[src/rtl/sync_fifo_downsizer.sv]
// Width converter on the FIFO read side: accepts one wide word and replays it
// as RATIO narrow beats, reloading on the last beat so a full-rate sink sees no gap.
`ifndef DATA_WIDTH
`define DATA_WIDTH 32
`endif

module sync_fifo_downsizer #(
   parameter int    DATA_WIDTH = `DATA_WIDTH,
   parameter int    OUT_WIDTH  = 8,
   parameter string MSB_FIRST  = "FALSE",
   parameter int    RATIO      = DATA_WIDTH / OUT_WIDTH,
   parameter int    CNT_WIDTH  = $clog2(RATIO)
) (
   input  logic                  i_clk,
   input  logic                  i_rst_n,
   input  logic                  i_valid_s,
   input  logic [DATA_WIDTH-1:0] i_datain,
   output logic                  o_ready_s,
   output logic                  o_valid_m,
   output logic [OUT_WIDTH-1:0]  o_dataout,
   input  logic                  i_ready_m,
   output logic                  o_last,
   output logic                  o_busy
);

   localparam logic [0:0]           ST_IDLE  = 1'b0;
   localparam logic [0:0]           ST_SHIFT = 1'b1;
   localparam logic [CNT_WIDTH-1:0] LAST_CNT = CNT_WIDTH'(RATIO - 1);
   localparam logic [CNT_WIDTH-1:0] CNT_ZERO = CNT_WIDTH'(0);
   localparam logic [CNT_WIDTH-1:0] CNT_ONE  = CNT_WIDTH'(1);
   localparam bit                   MSB_SEL  = (MSB_FIRST == "TRUE");

   if (((DATA_WIDTH % OUT_WIDTH) != 0) || (RATIO < 2) ||
       ((MSB_FIRST != "TRUE") && (MSB_FIRST != "FALSE"))) begin : g_bad_cfg
      $error("sync_fifo_downsizer: illegal DATA_WIDTH/OUT_WIDTH/MSB_FIRST combination");
   end

   logic [0:0]            r_state;
   logic [DATA_WIDTH-1:0] r_hold;
   logic [CNT_WIDTH-1:0]  r_cnt;

   logic                  w_shift;
   logic                  w_last;
   logic                  w_word_xfer;
   logic                  w_beat_xfer;
   logic [31:0]           w_sel;
   logic [DATA_WIDTH-1:0] w_shifted;

   assign w_shift     = (r_state == ST_SHIFT);
   assign w_last      = w_shift & (r_cnt == LAST_CNT);
   assign o_ready_s   = i_rst_n & (~w_shift | (w_last & i_ready_m));
   assign w_word_xfer = i_valid_s & o_ready_s;
   assign w_beat_xfer = w_shift & i_ready_m;

   assign o_valid_m   = w_shift;
   assign o_busy      = w_shift;
   assign o_last      = w_last;

   // Beat index into the held word; MSB-first walks the slices downward.
   assign w_sel       = MSB_SEL ? (32'(RATIO - 1) - 32'(r_cnt)) : 32'(r_cnt);
   assign w_shifted   = r_hold >> (w_sel * 32'(OUT_WIDTH));
   assign o_dataout   = w_shift ? w_shifted[OUT_WIDTH-1:0] : {OUT_WIDTH{1'b0}};

   always_ff @(posedge i_clk or negedge i_rst_n) begin
      if (!i_rst_n) begin
         r_state <= ST_IDLE;
         r_hold  <= {DATA_WIDTH{1'b0}};
         r_cnt   <= CNT_ZERO;
      end else begin
         case (r_state)
            ST_IDLE: begin
               if (w_word_xfer) begin
                  r_hold  <= i_datain;
                  r_cnt   <= CNT_ZERO;
                  r_state <= ST_SHIFT;
               end else begin
                  r_state <= ST_IDLE;
               end
            end
            ST_SHIFT: begin
               if (w_beat_xfer) begin
                  if (r_cnt != LAST_CNT) begin
                     r_cnt <= r_cnt + CNT_ONE;
                  end else if (w_word_xfer) begin
                     // Reload on the final beat keeps the output stream gap-free.
                     r_hold <= i_datain;
                     r_cnt  <= CNT_ZERO;
                  end else begin
                     r_cnt   <= CNT_ZERO;
                     r_state <= ST_IDLE;
                  end
               end else begin
                  r_state <= ST_SHIFT;
               end
            end
            default: begin
               r_state <= ST_IDLE;
               r_cnt   <= CNT_ZERO;
            end
         endcase
      end
   end

endmodule

[config.mk]
export PLATFORM = ihp-sg13g2
export DESIGN_NAME = sync_fifo_downsizer
export DESIGN_NICKNAME = d
export VERILOG_FILES = /design/src/rtl/sync_fifo_downsizer.sv
export SDC_FILE = /design/constraint.sdc
export NUM_CORES = 1
export LEC_CHECK = 0
export ABC_AREA = 1
export BUFFER_PORTS_ARGS = -buffer_cell sg13g2_buf_4
export CAP_MARGIN = 20
export CORE_MARGIN = 22
export CORE_UTILIZATION = 58
export CTS_BUF_LIST = sg13g2_buf_2
export CTS_CLUSTER_DIAMETER = 200
export DETAILED_ROUTE_END_ITERATION = 16
export PLACE_DENSITY = 0.92
export SYNTH_ARGS = -nofsm -noshare
export SYNTH_HDL_FRONTEND = slang
export SYNTH_SLANG_ARGS = --single-unit
[constraint.sdc]
create_clock -name i_clk -period 2.8 [get_ports i_clk]
set_input_delay 0.84 -clock i_clk [delete_from_list [all_inputs] [get_ports i_clk]]
set_output_delay 0.84 -clock i_clk [all_outputs]
set_load 0.03 [all_outputs]
==> results of run 1 <==
-- layout by cell type (no fill, tap or decap), drive strengths merged --
cell type	instances
and2	1
inv	18
nand2	8
buf	72
nand3	4
nand4	2
nor2	19
dfrbpq	35
a21oi	18
mux2	24
o21ai	8
a221oi	8
-- final cells by class --
type | instances | area (um2) | share of cell area
sequential | 35 | 1710 | 0.457
multi-input combinational | 92 | 1060 | 0.282
timing repair buffer | 63 | 798 | 0.213
clock buffer | 9 | 81.6 | 0.0218
inverter | 13 | 70.8 | 0.0189
clock inverter | 5 | 27.2 | 0.00726
-- worst max-delay path, delay by kind of cell (launching register included) --
kind                   cells  cell delay, ps
buffers and inverters      3             520
DFF                        1             290
and+or+nand+nor            1              90
AOI/OAI and AO/OA          3             300
-- cells by family after synthesis --
group,Yosys count,synth area share
flip-flops,35,0.579
AND/OR/NAND/NOR,34,0.0913
buffers and inverters,22,0.0637
multiplexers,24,0.147
AO/OA/AOI/OAI,34,0.119
-- final timing paths --
path	startpoint	to	slack (ps)
worst max-delay path	r_cnt[0]	o_dataout[4]	530
min in group asynchronous	i_rst_n	r_hold[0]	1020
worst max register to register	r_cnt[0]	r_hold[5]	1420
max in group asynchronous	i_rst_n	r_hold[24]	1250
worst min-delay path	r_hold[14]	r_hold[14]	300
worst min register to register	r_hold[14]	r_hold[14]	300
-- through the flow --
stage | hold WS [ps] | total power, W | worst slack, ps | instances | utilization
6_report | 302 | 0.00202 | 532 | 217 | 0.776
5_1_grt | 328 | 0.00212 | 383 | 217 | 0.776
4_1_cts | 305 | 0.00202 | 557 | 217 | 0.776
3_5_place_dp | 288 | 0.00185 | 672 | 203 | 0.753
3_3_place_gp | 282 | 0.00180 | 692 | 203 | 0.753
2_1_floorplan | 269 | 0.00154 | 815 | 149 | -
-- power by group through the flow --
stage | Sequential (W) | Combinational (W) | Clock, W
2_1_floorplan | 0.00107 | 0.000465 | 0
3_3_place_gp | 0.00109 | 0.000710 | 0
3_5_place_dp | 0.00111 | 0.000738 | 0
4_1_cts | 0.00110 | 0.000744 | 0.000183
5_1_grt | 0.00111 | 0.000800 | 0.000205
6_report | 0.00109 | 0.000743 | 0.000181
-- per-layer routing --
layer   vias up  GRT usage  wire length [um]
Metal1      677          -                 -
Metal5        -          0                21
Metal4        2    0.00210               212
Metal3       41      0.103              2820
Metal2      642      0.179              3310
-- sequential cells by signal, summed over array words and instances (netlist names) --
| name | cells |
|---|---|
| r_hold | 32 |
| o_busy | 1 |
| r_cnt | 2 |
==> impl_results.html, run 1 <==
<table>
<tr><th>Metric</th><th>Value</th></tr>
<tr><th colspan="2">Logic synthesis</th></tr>
<tr><td>Commonest register cell after synthesis</td><td>sg13g2_dfrbpq_1</td></tr>
<tr><td>Synthesized netlist net count</td><td>185</td></tr>
<tr><td>Yosys warning count</td><td>1</td></tr>
<tr><td>Average footprint of a synthesized cell</td><td>19.9 um2</td></tr>
<tr><td>Proportion of netlist area held by the largest area contributor</td><td>0.579</td></tr>
<tr><td>Most instantiated cells after synthesis</td><td>35 x sg13g2_dfrbpq_1, 24 x sg13g2_mux2_1, 18 x sg13g2_a21oi_1, 18 x sg13g2_nor2_1, 13 x sg13g2_inv_1</td></tr>
<tr><td>Total of flip-flops plus latches after synthesis</td><td>35</td></tr>
<tr><td>Gate count of the mapped netlist</td><td>149</td></tr>
<tr><td>Number of unique standard cell types used by synthesis</td><td>17</td></tr>
<tr><td>Cell area after technology mapping</td><td>0.00296 mm2</td></tr>
<tr><td>Cell taking the most area after synthesis</td><td>sg13g2_dfrbpq_1</td></tr>
<tr><td>Library cell with the highest instance count after synthesis</td><td>sg13g2_dfrbpq_1</td></tr>
<tr><td>Leading post-synthesis cells by cell area</td><td>sg13g2_dfrbpq_1 58%, sg13g2_mux2_1 15%, sg13g2_a21oi_1 5.5%</td></tr>
<tr><td>Sequential fraction of the synthesis area</td><td>0.579</td></tr>
<tr><th colspan="2">Floorplanning</th></tr>
<tr><td>Vert. Die Dim</td><td>115 um</td></tr>
<tr><td>Die Outline Area</td><td>0.0133 mm2</td></tr>
<tr><td>Site row count</td><td>18</td></tr>
<tr><td>Effective utilization at floorplan</td><td>0.613</td></tr>
<tr><td>Die X</td><td>115 um</td></tr>
<tr><td>Floorplan Core Area</td><td>0.00483 mm2</td></tr>
<tr><td>Tapcell count</td><td>0</td></tr>
<tr><td>Ports</td><td>48</td></tr>
<tr><th colspan="2">GRT</th></tr>
<tr><td>Number of antenna violations at the first check in global routing</td><td>0</td></tr>
<tr><td>Overflow left after global routing</td><td>0</td></tr>
<tr><td>First-pass GRT wire length</td><td>9960 um</td></tr>
<tr><td>Overall Global Routing Usage</td><td>0.0683</td></tr>
<tr><td>Maximum number of pins on one net before global-route repair</td><td>9</td></tr>
<tr><td>Number of global-route vias before repair</td><td>1446</td></tr>
<tr><th colspan="2">Route</th></tr>
<tr><td>Count of unresolved DRC violations after routing</td><td>0</td></tr>
<tr><td>Via count of the routed design</td><td>1362</td></tr>
<tr><td>Iter 0 DRT Violations</td><td>126</td></tr>
<tr><td>Count of nets left with antenna violations after detail routing</td><td>0</td></tr>
<tr><td>Via-to-Cell Ratio</td><td>6.28</td></tr>
<tr><td>Drt wl/cell</td><td>29.3 um</td></tr>
<tr><td>Initial DRT Pass Iterations</td><td>4</td></tr>
<tr><td>Final wirelength</td><td>6370 um</td></tr>
<tr><th colspan="2">STA</th></tr>
<tr><td>Post-layout min period</td><td>2270 ps</td></tr>
<tr><td>Count of final max-slew check failures</td><td>0</td></tr>
<tr><td>Max-fanout violation count</td><td>0</td></tr>
<tr><td>Share of the clock period used by the worst path after layout</td><td>0.810</td></tr>
<tr><td>Worst clock skew</td><td>11.3 ps</td></tr>
<tr><td>Worst Max-Slew Pin Slew</td><td>227 ps</td></tr>
<tr><td>Max_slew headroom</td><td>0.909</td></tr>
<tr><td>Maximum frequency from static timing analysis</td><td>0.441 GHz</td></tr>
<tr><td># setup viols final</td><td>0</td></tr>
<tr><td>Final hold violation count</td><td>0</td></tr>
<tr><td>Setup repair after global routing missed its margin</td><td>no</td></tr>
<tr><td>Total negative setup slack</td><td>0 ps</td></tr>
<tr><th colspan="2">Place</th></tr>
<tr><td>Dpl hpwl</td><td>5220 um</td></tr>
<tr><td>Post-place instance area</td><td>0.00364 mm2</td></tr>
<tr><td>Final Wtd Congestion</td><td>0.549</td></tr>
<tr><td>Port bufs</td><td>47</td></tr>
<tr><th colspan="2">Cells and area</th></tr>
<tr><td>Fraction of layout cells with a size suffix above 1</td><td>0.267</td></tr>
<tr><td>Layout fillers</td><td>180</td></tr>
<tr><td>Number of nets in the finished design</td><td>250</td></tr>
<tr><td>Area Overhead vs Synth</td><td>26.7%</td></tr>
<tr><td>Area of all placed cells without fillers</td><td>0.00375 mm2</td></tr>
<tr><td>Antenna Diode Count</td><td>0</td></tr>
<tr><th colspan="2">Pwr</th></tr>
<tr><td>Switching Fraction</td><td>0.303</td></tr>
<tr><td>Leak pwr</td><td>101 nW</td></tr>
<tr><td>Power per unit of standard cell area</td><td>538 mW/mm2</td></tr>
<tr><td>Internal Pwr Total</td><td>0.00141 W</td></tr>
<tr><td>Maximum ir drop on the vdd rail</td><td>4.10 mV</td></tr>
<tr><td>Power share of the clock group</td><td>0.089</td></tr>
<tr><td>Part of the total power dissipated in combinational logic</td><td>0.368</td></tr>
<tr><td>Part of the power in registers</td><td>0.542</td></tr>
<tr><td>Switching pwr</td><td>0.000612 W</td></tr>
<tr><th colspan="2">Worst setup path</th></tr>
<tr><td>Worst Path Max Fanout</td><td>8</td></tr>
<tr><td>CP Data Arrival Time</td><td>1430 ps</td></tr>
<tr><td>Capturing element type of the critical path</td><td>output pin</td></tr>
<tr><td>WP data required</td><td>1960 ps</td></tr>
<tr><td>Slowest stage delay, CP</td><td>290 ps</td></tr>
<tr><td>Cell Chain, Critical Path</td><td>buf_1, buf_1, o21ai_1, a21oi_1, a221oi_1, nor2_1, buf_4</td></tr>
<tr><td>Critical path type</td><td>flip-flop to output pin</td></tr>
<tr><td>Worst reg-to-reg path cell count</td><td>6</td></tr>
<tr><td>Slowest CP cell</td><td>sg13g2_dfrbpq_1</td></tr>
<tr><td>Critical Path Source Type</td><td>flip-flop</td></tr>
<tr><td>Cell with the most instances on the worst path</td><td>sg13g2_buf_1</td></tr>
<tr><th colspan="2">Hold path</th></tr>
<tr><td>Instance count along the most critical hold path</td><td>2</td></tr>
<tr><td>Worst hold path class</td><td>flip-flop to flip-flop</td></tr>
<tr><th colspan="2">Clock tree</th></tr>
<tr><td>Number of clock buffers inserted by TritonCTS</td><td>9</td></tr>
<tr><td>Number of hold buffers added after cts</td><td>0</td></tr>
<tr><td>Clock Latency Late Sink</td><td>240 ps</td></tr>
<tr><td>Resized Gates After CTS</td><td>0</td></tr>
<tr><td>Clock transition at the register clock pins on the worst setup and hold paths after CTS</td><td>50 ps</td></tr>
<tr><td>Buffers from clock root to sink, at most</td><td>2</td></tr>
<tr><td>CTS tree</td><td>built</td></tr>
<tr><td>TritonCTS sink count</td><td>35</td></tr>
<tr><td>H-tree lvl count</td><td>3</td></tr>
<tr><td># Post-CTS Setup Buffers</td><td>0</td></tr>
<tr><td>Root buffer selected by CTS</td><td>sg13g2_buf_2</td></tr>
<tr><th colspan="2">Run status</th></tr>
<tr><td>Run status</td><td>completed</td></tr>
<tr><th colspan="2">Run</th></tr>
<tr><td>Total of max-cap violations</td><td>0</td></tr>
</table>
Power figures use the tool's default switching activity.
==> inputs of run 2 (changes only) <==
--- a/config.mk
+++ b/config.mk
@@ -9,11 +9,11 @@
 export BUFFER_PORTS_ARGS = -buffer_cell sg13g2_buf_4
 export CAP_MARGIN = 20
 export CORE_MARGIN = 22
-export CORE_UTILIZATION = 58
+export CORE_UTILIZATION = 54
 export CTS_BUF_LIST = sg13g2_buf_2
 export CTS_CLUSTER_DIAMETER = 200
 export DETAILED_ROUTE_END_ITERATION = 16
-export PLACE_DENSITY = 0.92
+export PLACE_DENSITY = 0.87
 export SYNTH_ARGS = -nofsm -noshare
 export SYNTH_HDL_FRONTEND = slang
 export SYNTH_SLANG_ARGS = --single-unit
==> constraint.sdc (replaced) <==
create_clock -name i_clk -period 2.3 [get_ports i_clk]
set_input_delay 0.69 -clock i_clk [delete_from_list [all_inputs] [get_ports i_clk]]
set_output_delay 0.69 -clock i_clk [all_outputs]
set_load 0.03 [all_outputs]
==> run 2 against run 1 <==
  * First-iteration DRC count is 21% lower
  * Routed wire length shrank 3.5%
  * Clock skew fell by 8.2 ps
  * Via count decreased by 3.5%
  * Register-to-register slack lost 300 ps
  * Utilization shrank 6.8 points
  * Critical path type unchanged
  * Largest cell class unchanged
  * Highest routed layer is now Metal4
==> impl_results.html, run 2 (same netlist as run 1, synthesis figures left out) <==
<table>
<tr><th>Metric</th><th>Value</th></tr>
<tr><th colspan="2">Clock tree</th></tr>
<tr><td>Root buffer selected by CTS</td><td>sg13g2_buf_2</td></tr>
<tr><td>CTS tree</td><td>built</td></tr>
<tr><td>Clock Latency Late Sink</td><td>230 ps (about the same)</td></tr>
<tr><td>Number of clock buffers inserted by TritonCTS</td><td>9 (unchanged)</td></tr>
<tr><td>Clock transition at the register clock pins on the worst setup and hold paths after CTS</td><td>60 ps (about the same)</td></tr>
<tr><td>Resized Gates After CTS</td><td>0 (unchanged)</td></tr>
<tr><td>H-tree lvl count</td><td>3 (unchanged)</td></tr>
<tr><td>Number of hold buffers added after cts</td><td>0 (unchanged)</td></tr>
<tr><td># Post-CTS Setup Buffers</td><td>0 (unchanged)</td></tr>
<tr><td>TritonCTS sink count</td><td>35 (unchanged)</td></tr>
<tr><td>Buffers from clock root to sink, at most</td><td>2 (unchanged)</td></tr>
<tr><th colspan="2">Worst setup path</th></tr>
<tr><td>CP Data Arrival Time</td><td>1300 ps (-130 ps)</td></tr>
<tr><td>Critical Path Source Type</td><td>flip-flop</td></tr>
<tr><td>Worst reg2reg path startpoint</td><td>r_cnt[0]</td></tr>
<tr><td>Worst reg-to-reg setup slack</td><td>1120 ps (-300 ps)</td></tr>
<tr><td>WP data required</td><td>1610 ps (-350 ps)</td></tr>
<tr><td>Cell Chain, Critical Path</td><td>buf_1, buf_1, o21ai_1, a21oi_1, a221oi_1, nor2_1, buf_4</td></tr>
<tr><td>Cell with the most instances on the worst path</td><td>sg13g2_buf_1</td></tr>
<tr><td>Worst R2R End</td><td>r_hold[19]</td></tr>
<tr><td>Worst Path Max Fanout</td><td>8 (unchanged)</td></tr>
<tr><td>Worst reg-to-reg path cell count</td><td>6 (unchanged)</td></tr>
<tr><td>Slowest CP cell</td><td>sg13g2_dfrbpq_1</td></tr>
<tr><td>Start point of the critical path</td><td>r_cnt[0]</td></tr>
<tr><td>Capturing element type of the critical path</td><td>output pin</td></tr>
<tr><td>Slowest stage delay, CP</td><td>240 ps (-50 ps)</td></tr>
<tr><td>Critical path type</td><td>flip-flop to output pin</td></tr>
<tr><td>CP Capture Point</td><td>o_dataout[3]</td></tr>
<tr><th colspan="2">Floorplanning</th></tr>
<tr><td>Ports</td><td>48 (unchanged)</td></tr>
<tr><td>Vert. Die Dim</td><td>118 um (+2.3%)</td></tr>
<tr><td>Floorplan Core Area</td><td>0.00531 mm2 (+9.8%)</td></tr>
<tr><td>Die Outline Area</td><td>0.0139 mm2 (+4.6%)</td></tr>
<tr><td>Tapcell count</td><td>0 (unchanged)</td></tr>
<tr><td>Site row count</td><td>19 (+1)</td></tr>
<tr><td>Effective utilization at floorplan</td><td>0.558 (-0.0549)</td></tr>
<tr><td>Die X</td><td>118 um (+2.3%)</td></tr>
<tr><th colspan="2">Cells and area</th></tr>
<tr><td>Reg with most FFs</td><td>r_hold</td></tr>
<tr><td>Layout fillers</td><td>242 (+34%)</td></tr>
<tr><td>Most frequent standard cell in the layout excluding fill and tap cells</td><td>sg13g2_buf_4</td></tr>
<tr><td>Final Instance Count excl. Fillers</td><td>218 (+0.46%)</td></tr>
<tr><td>Finished Core Util</td><td>0.708 (-0.0681)</td></tr>
<tr><td>Antenna Diode Count</td><td>0 (unchanged)</td></tr>
<tr><td>Most used cells in the layout excluding fill and tap cells</td><td>47 x sg13g2_buf_4, 35 x sg13g2_dfrbpq_1, 24 x sg13g2_mux2_1</td></tr>
<tr><td>Area Overhead vs Synth</td><td>26.9%</td></tr>
<tr><td>Fraction of layout cells with a size suffix above 1</td><td>0.266 (-0.00123)</td></tr>
<tr><td>Flip-flop count of the largest register after layout</td><td>32 (unchanged)</td></tr>
<tr><td>Sequential Area</td><td>0.00171 mm2 (unchanged)</td></tr>
<tr><td>Area of all placed cells without fillers</td><td>0.00376 mm2 (+0.19%)</td></tr>
<tr><td>Number of nets in the finished design</td><td>251 (+0.40%)</td></tr>
<tr><td>Multi-input gate area</td><td>0.00106 mm2 (unchanged)</td></tr>
<tr><th colspan="2">Place</th></tr>
<tr><td>Port bufs</td><td>47 (unchanged)</td></tr>
<tr><td>Dpl hpwl</td><td>4970 um (-4.9%)</td></tr>
<tr><td>Post-place instance area</td><td>0.00365 mm2 (+0.20%)</td></tr>
<tr><td>Final Wtd Congestion</td><td>0.533 (-3.0%)</td></tr>
<tr><td>Number of placed instances, taps included</td><td>204 (+0.49%)</td></tr>
<tr><th colspan="2">STA</th></tr>
<tr><td>Share of the clock period used by the worst path after layout</td><td>0.866</td></tr>
<tr><td>Worst clock skew</td><td>3.03 ps (-8.24 ps)</td></tr>
<tr><td>Total negative setup slack</td><td>0 ps (unchanged)</td></tr>
<tr><td>Worst Max-Slew Pin Slew</td><td>229 ps (+2.01 ps)</td></tr>
<tr><td>Max-fanout violation count</td><td>0 (unchanged)</td></tr>
<tr><td>Max_slew headroom</td><td>0.909 (about the same)</td></tr>
<tr><td># setup viols final</td><td>0 (unchanged)</td></tr>
<tr><td>Count of final max-slew check failures</td><td>0 (unchanged)</td></tr>
<tr><td>Final worst hold slack</td><td>301 ps (-0.965 ps)</td></tr>
<tr><td>Maximum frequency from static timing analysis</td><td>0.502 GHz</td></tr>
<tr><td>Setup repair after global routing missed its margin</td><td>no</td></tr>
<tr><td>Final hold violation count</td><td>0 (unchanged)</td></tr>
<tr><td>Post-layout min period</td><td>1990 ps</td></tr>
<tr><th colspan="2">Pwr</th></tr>
<tr><td>Leak pwr</td><td>125 nW (+24%)</td></tr>
<tr><td>Part of the total power dissipated in combinational logic</td><td>0.368 (about the same)</td></tr>
<tr><td>Power per unit of standard cell area</td><td>652 mW/mm2 (+21%)</td></tr>
<tr><td>Internal Pwr Total</td><td>0.00171 W (+22%)</td></tr>
<tr><td>Power share of the clock group</td><td>0.088 (about the same)</td></tr>
<tr><td>Switching pwr</td><td>0.000734 W (+20%)</td></tr>
<tr><td>Switching Fraction</td><td>0.300 (-0.00334)</td></tr>
<tr><td>Part of the power in registers</td><td>0.544 (+0.002)</td></tr>
<tr><td>Maximum ir drop on the vdd rail</td><td>5.37 mV (+31%)</td></tr>
<tr><th colspan="2">GRT</th></tr>
<tr><td>First-pass GRT wire length</td><td>9390 um (-5.8%)</td></tr>
<tr><td>Overall Global Routing Usage</td><td>0.0637 (-0.00459)</td></tr>
<tr><td>Number of antenna violations at the first check in global routing</td><td>0 (unchanged)</td></tr>
<tr><td>Number of global-route vias before repair</td><td>1368 (-5.4%)</td></tr>
<tr><td>Overflow left after global routing</td><td>0 (unchanged)</td></tr>
<tr><td>Maximum number of pins on one net before global-route repair</td><td>9 (unchanged)</td></tr>
<tr><th colspan="2">Route</th></tr>
<tr><td>Initial DRT Pass Iterations</td><td>4 (unchanged)</td></tr>
<tr><td>Iter 0 DRT Violations</td><td>99 (-21%)</td></tr>
<tr><td>Metal2 Wirelength</td><td>3620 um (+9.3%)</td></tr>
<tr><td>Via-to-Cell Ratio</td><td>6.03 (-4.0%)</td></tr>
<tr><td>Routed wire length on Metal3</td><td>2270 um (-20%)</td></tr>
<tr><td>Count of unresolved DRC violations after routing</td><td>0 (unchanged)</td></tr>
<tr><td>Final wirelength</td><td>6140 um (-3.5%)</td></tr>
<tr><td>Drt wl/cell</td><td>28.2 um (-4.0%)</td></tr>
<tr><td>Via count of the routed design</td><td>1314 (-3.5%)</td></tr>
<tr><td>Count of nets left with antenna violations after detail routing</td><td>0 (unchanged)</td></tr>
<tr><td>Metal4 layer wire length in the routed design</td><td>254 um (+20%)</td></tr>
<tr><td>Top routing layer in use</td><td>Metal4</td></tr>
<tr><th colspan="2">Hold path</th></tr>
<tr><td>Worst hold path class</td><td>flip-flop to flip-flop</td></tr>
<tr><th colspan="2">Run status</th></tr>
<tr><td>Run status</td><td>completed</td></tr>
<tr><th colspan="2">Run</th></tr>
<tr><td>Total of max-cap violations</td><td>0 (unchanged)</td></tr>
</table>
-- run 2: metrics by stage --
step                      power [W]  setup WS, ps
after floorplan             0.00187           615
after global placement      0.00220           492
after detailed placement    0.00224           459
after CTS                   0.00246           331
after global routing        0.00257           201
final                       0.00245           309
-- run 2: critical path, delay by kind of cell, from the launching register on --
| family | cells | cell delay [ps] |
|---|---|---|
| AND/OR/NAND/NOR | 1 | 100 |
| AO/OA/AOI/OAI | 3 | 250 |
| buffers and inverters | 3 | 470 |
| flip-flops | 1 | 240 |
-- run 2: how the worst min path moves through the flow --
| stage | slack, ps | startpoint | depth (start not counted) | end |
|---|---|---|---|---|
| detailed placement | 290 | r_hold[13] | 2 | r_hold[13] |
| global placement | 280 | r_hold[12] | 2 | r_hold[12] |
| finish | 300 | r_hold[13] | 2 | r_hold[13] |
| CTS | 300 | r_hold[13] | 2 | r_hold[13] |
| floorplan | 270 | r_hold[13] | 2 | r_hold[13] |
| global route | 330 | r_hold[13] | 2 | r_hold[13] |
-- run 2: routing by layer --
| metal | global-route usage | vias up |
|---|---|---|
| Metal1 | - | 679 |
| Metal2 | 0.177 | 597 |
| Metal3 | 0.0855 | 38 |
| Metal4 | 0.00483 | 0 |
| Metal5 | 0 | - |
-- run 2: layout make-up --
class | instances | share of cell area
clock buffers | 9 | 0.0217
clock inverters | 5 | 0.00724
inverters | 13 | 0.0188
multi-input cells | 92 | 0.282
flip-flops and latches | 35 | 0.456
repair buffers | 64 | 0.214
-- run 2: power by group through the flow --
stage / Sequential [W] / Clock [W] / Combinational, W
floorplan: 0.00131 / 0 / 0.000566
finish: 0.00133 / 0.000216 / 0.000900
CTS: 0.00133 / 0.000220 / 0.000907
detailed placement: 0.00135 / 0 / 0.000895
global placement: 0.00133 / 0 / 0.000863
global route: 0.00135 / 0.000244 / 0.000971
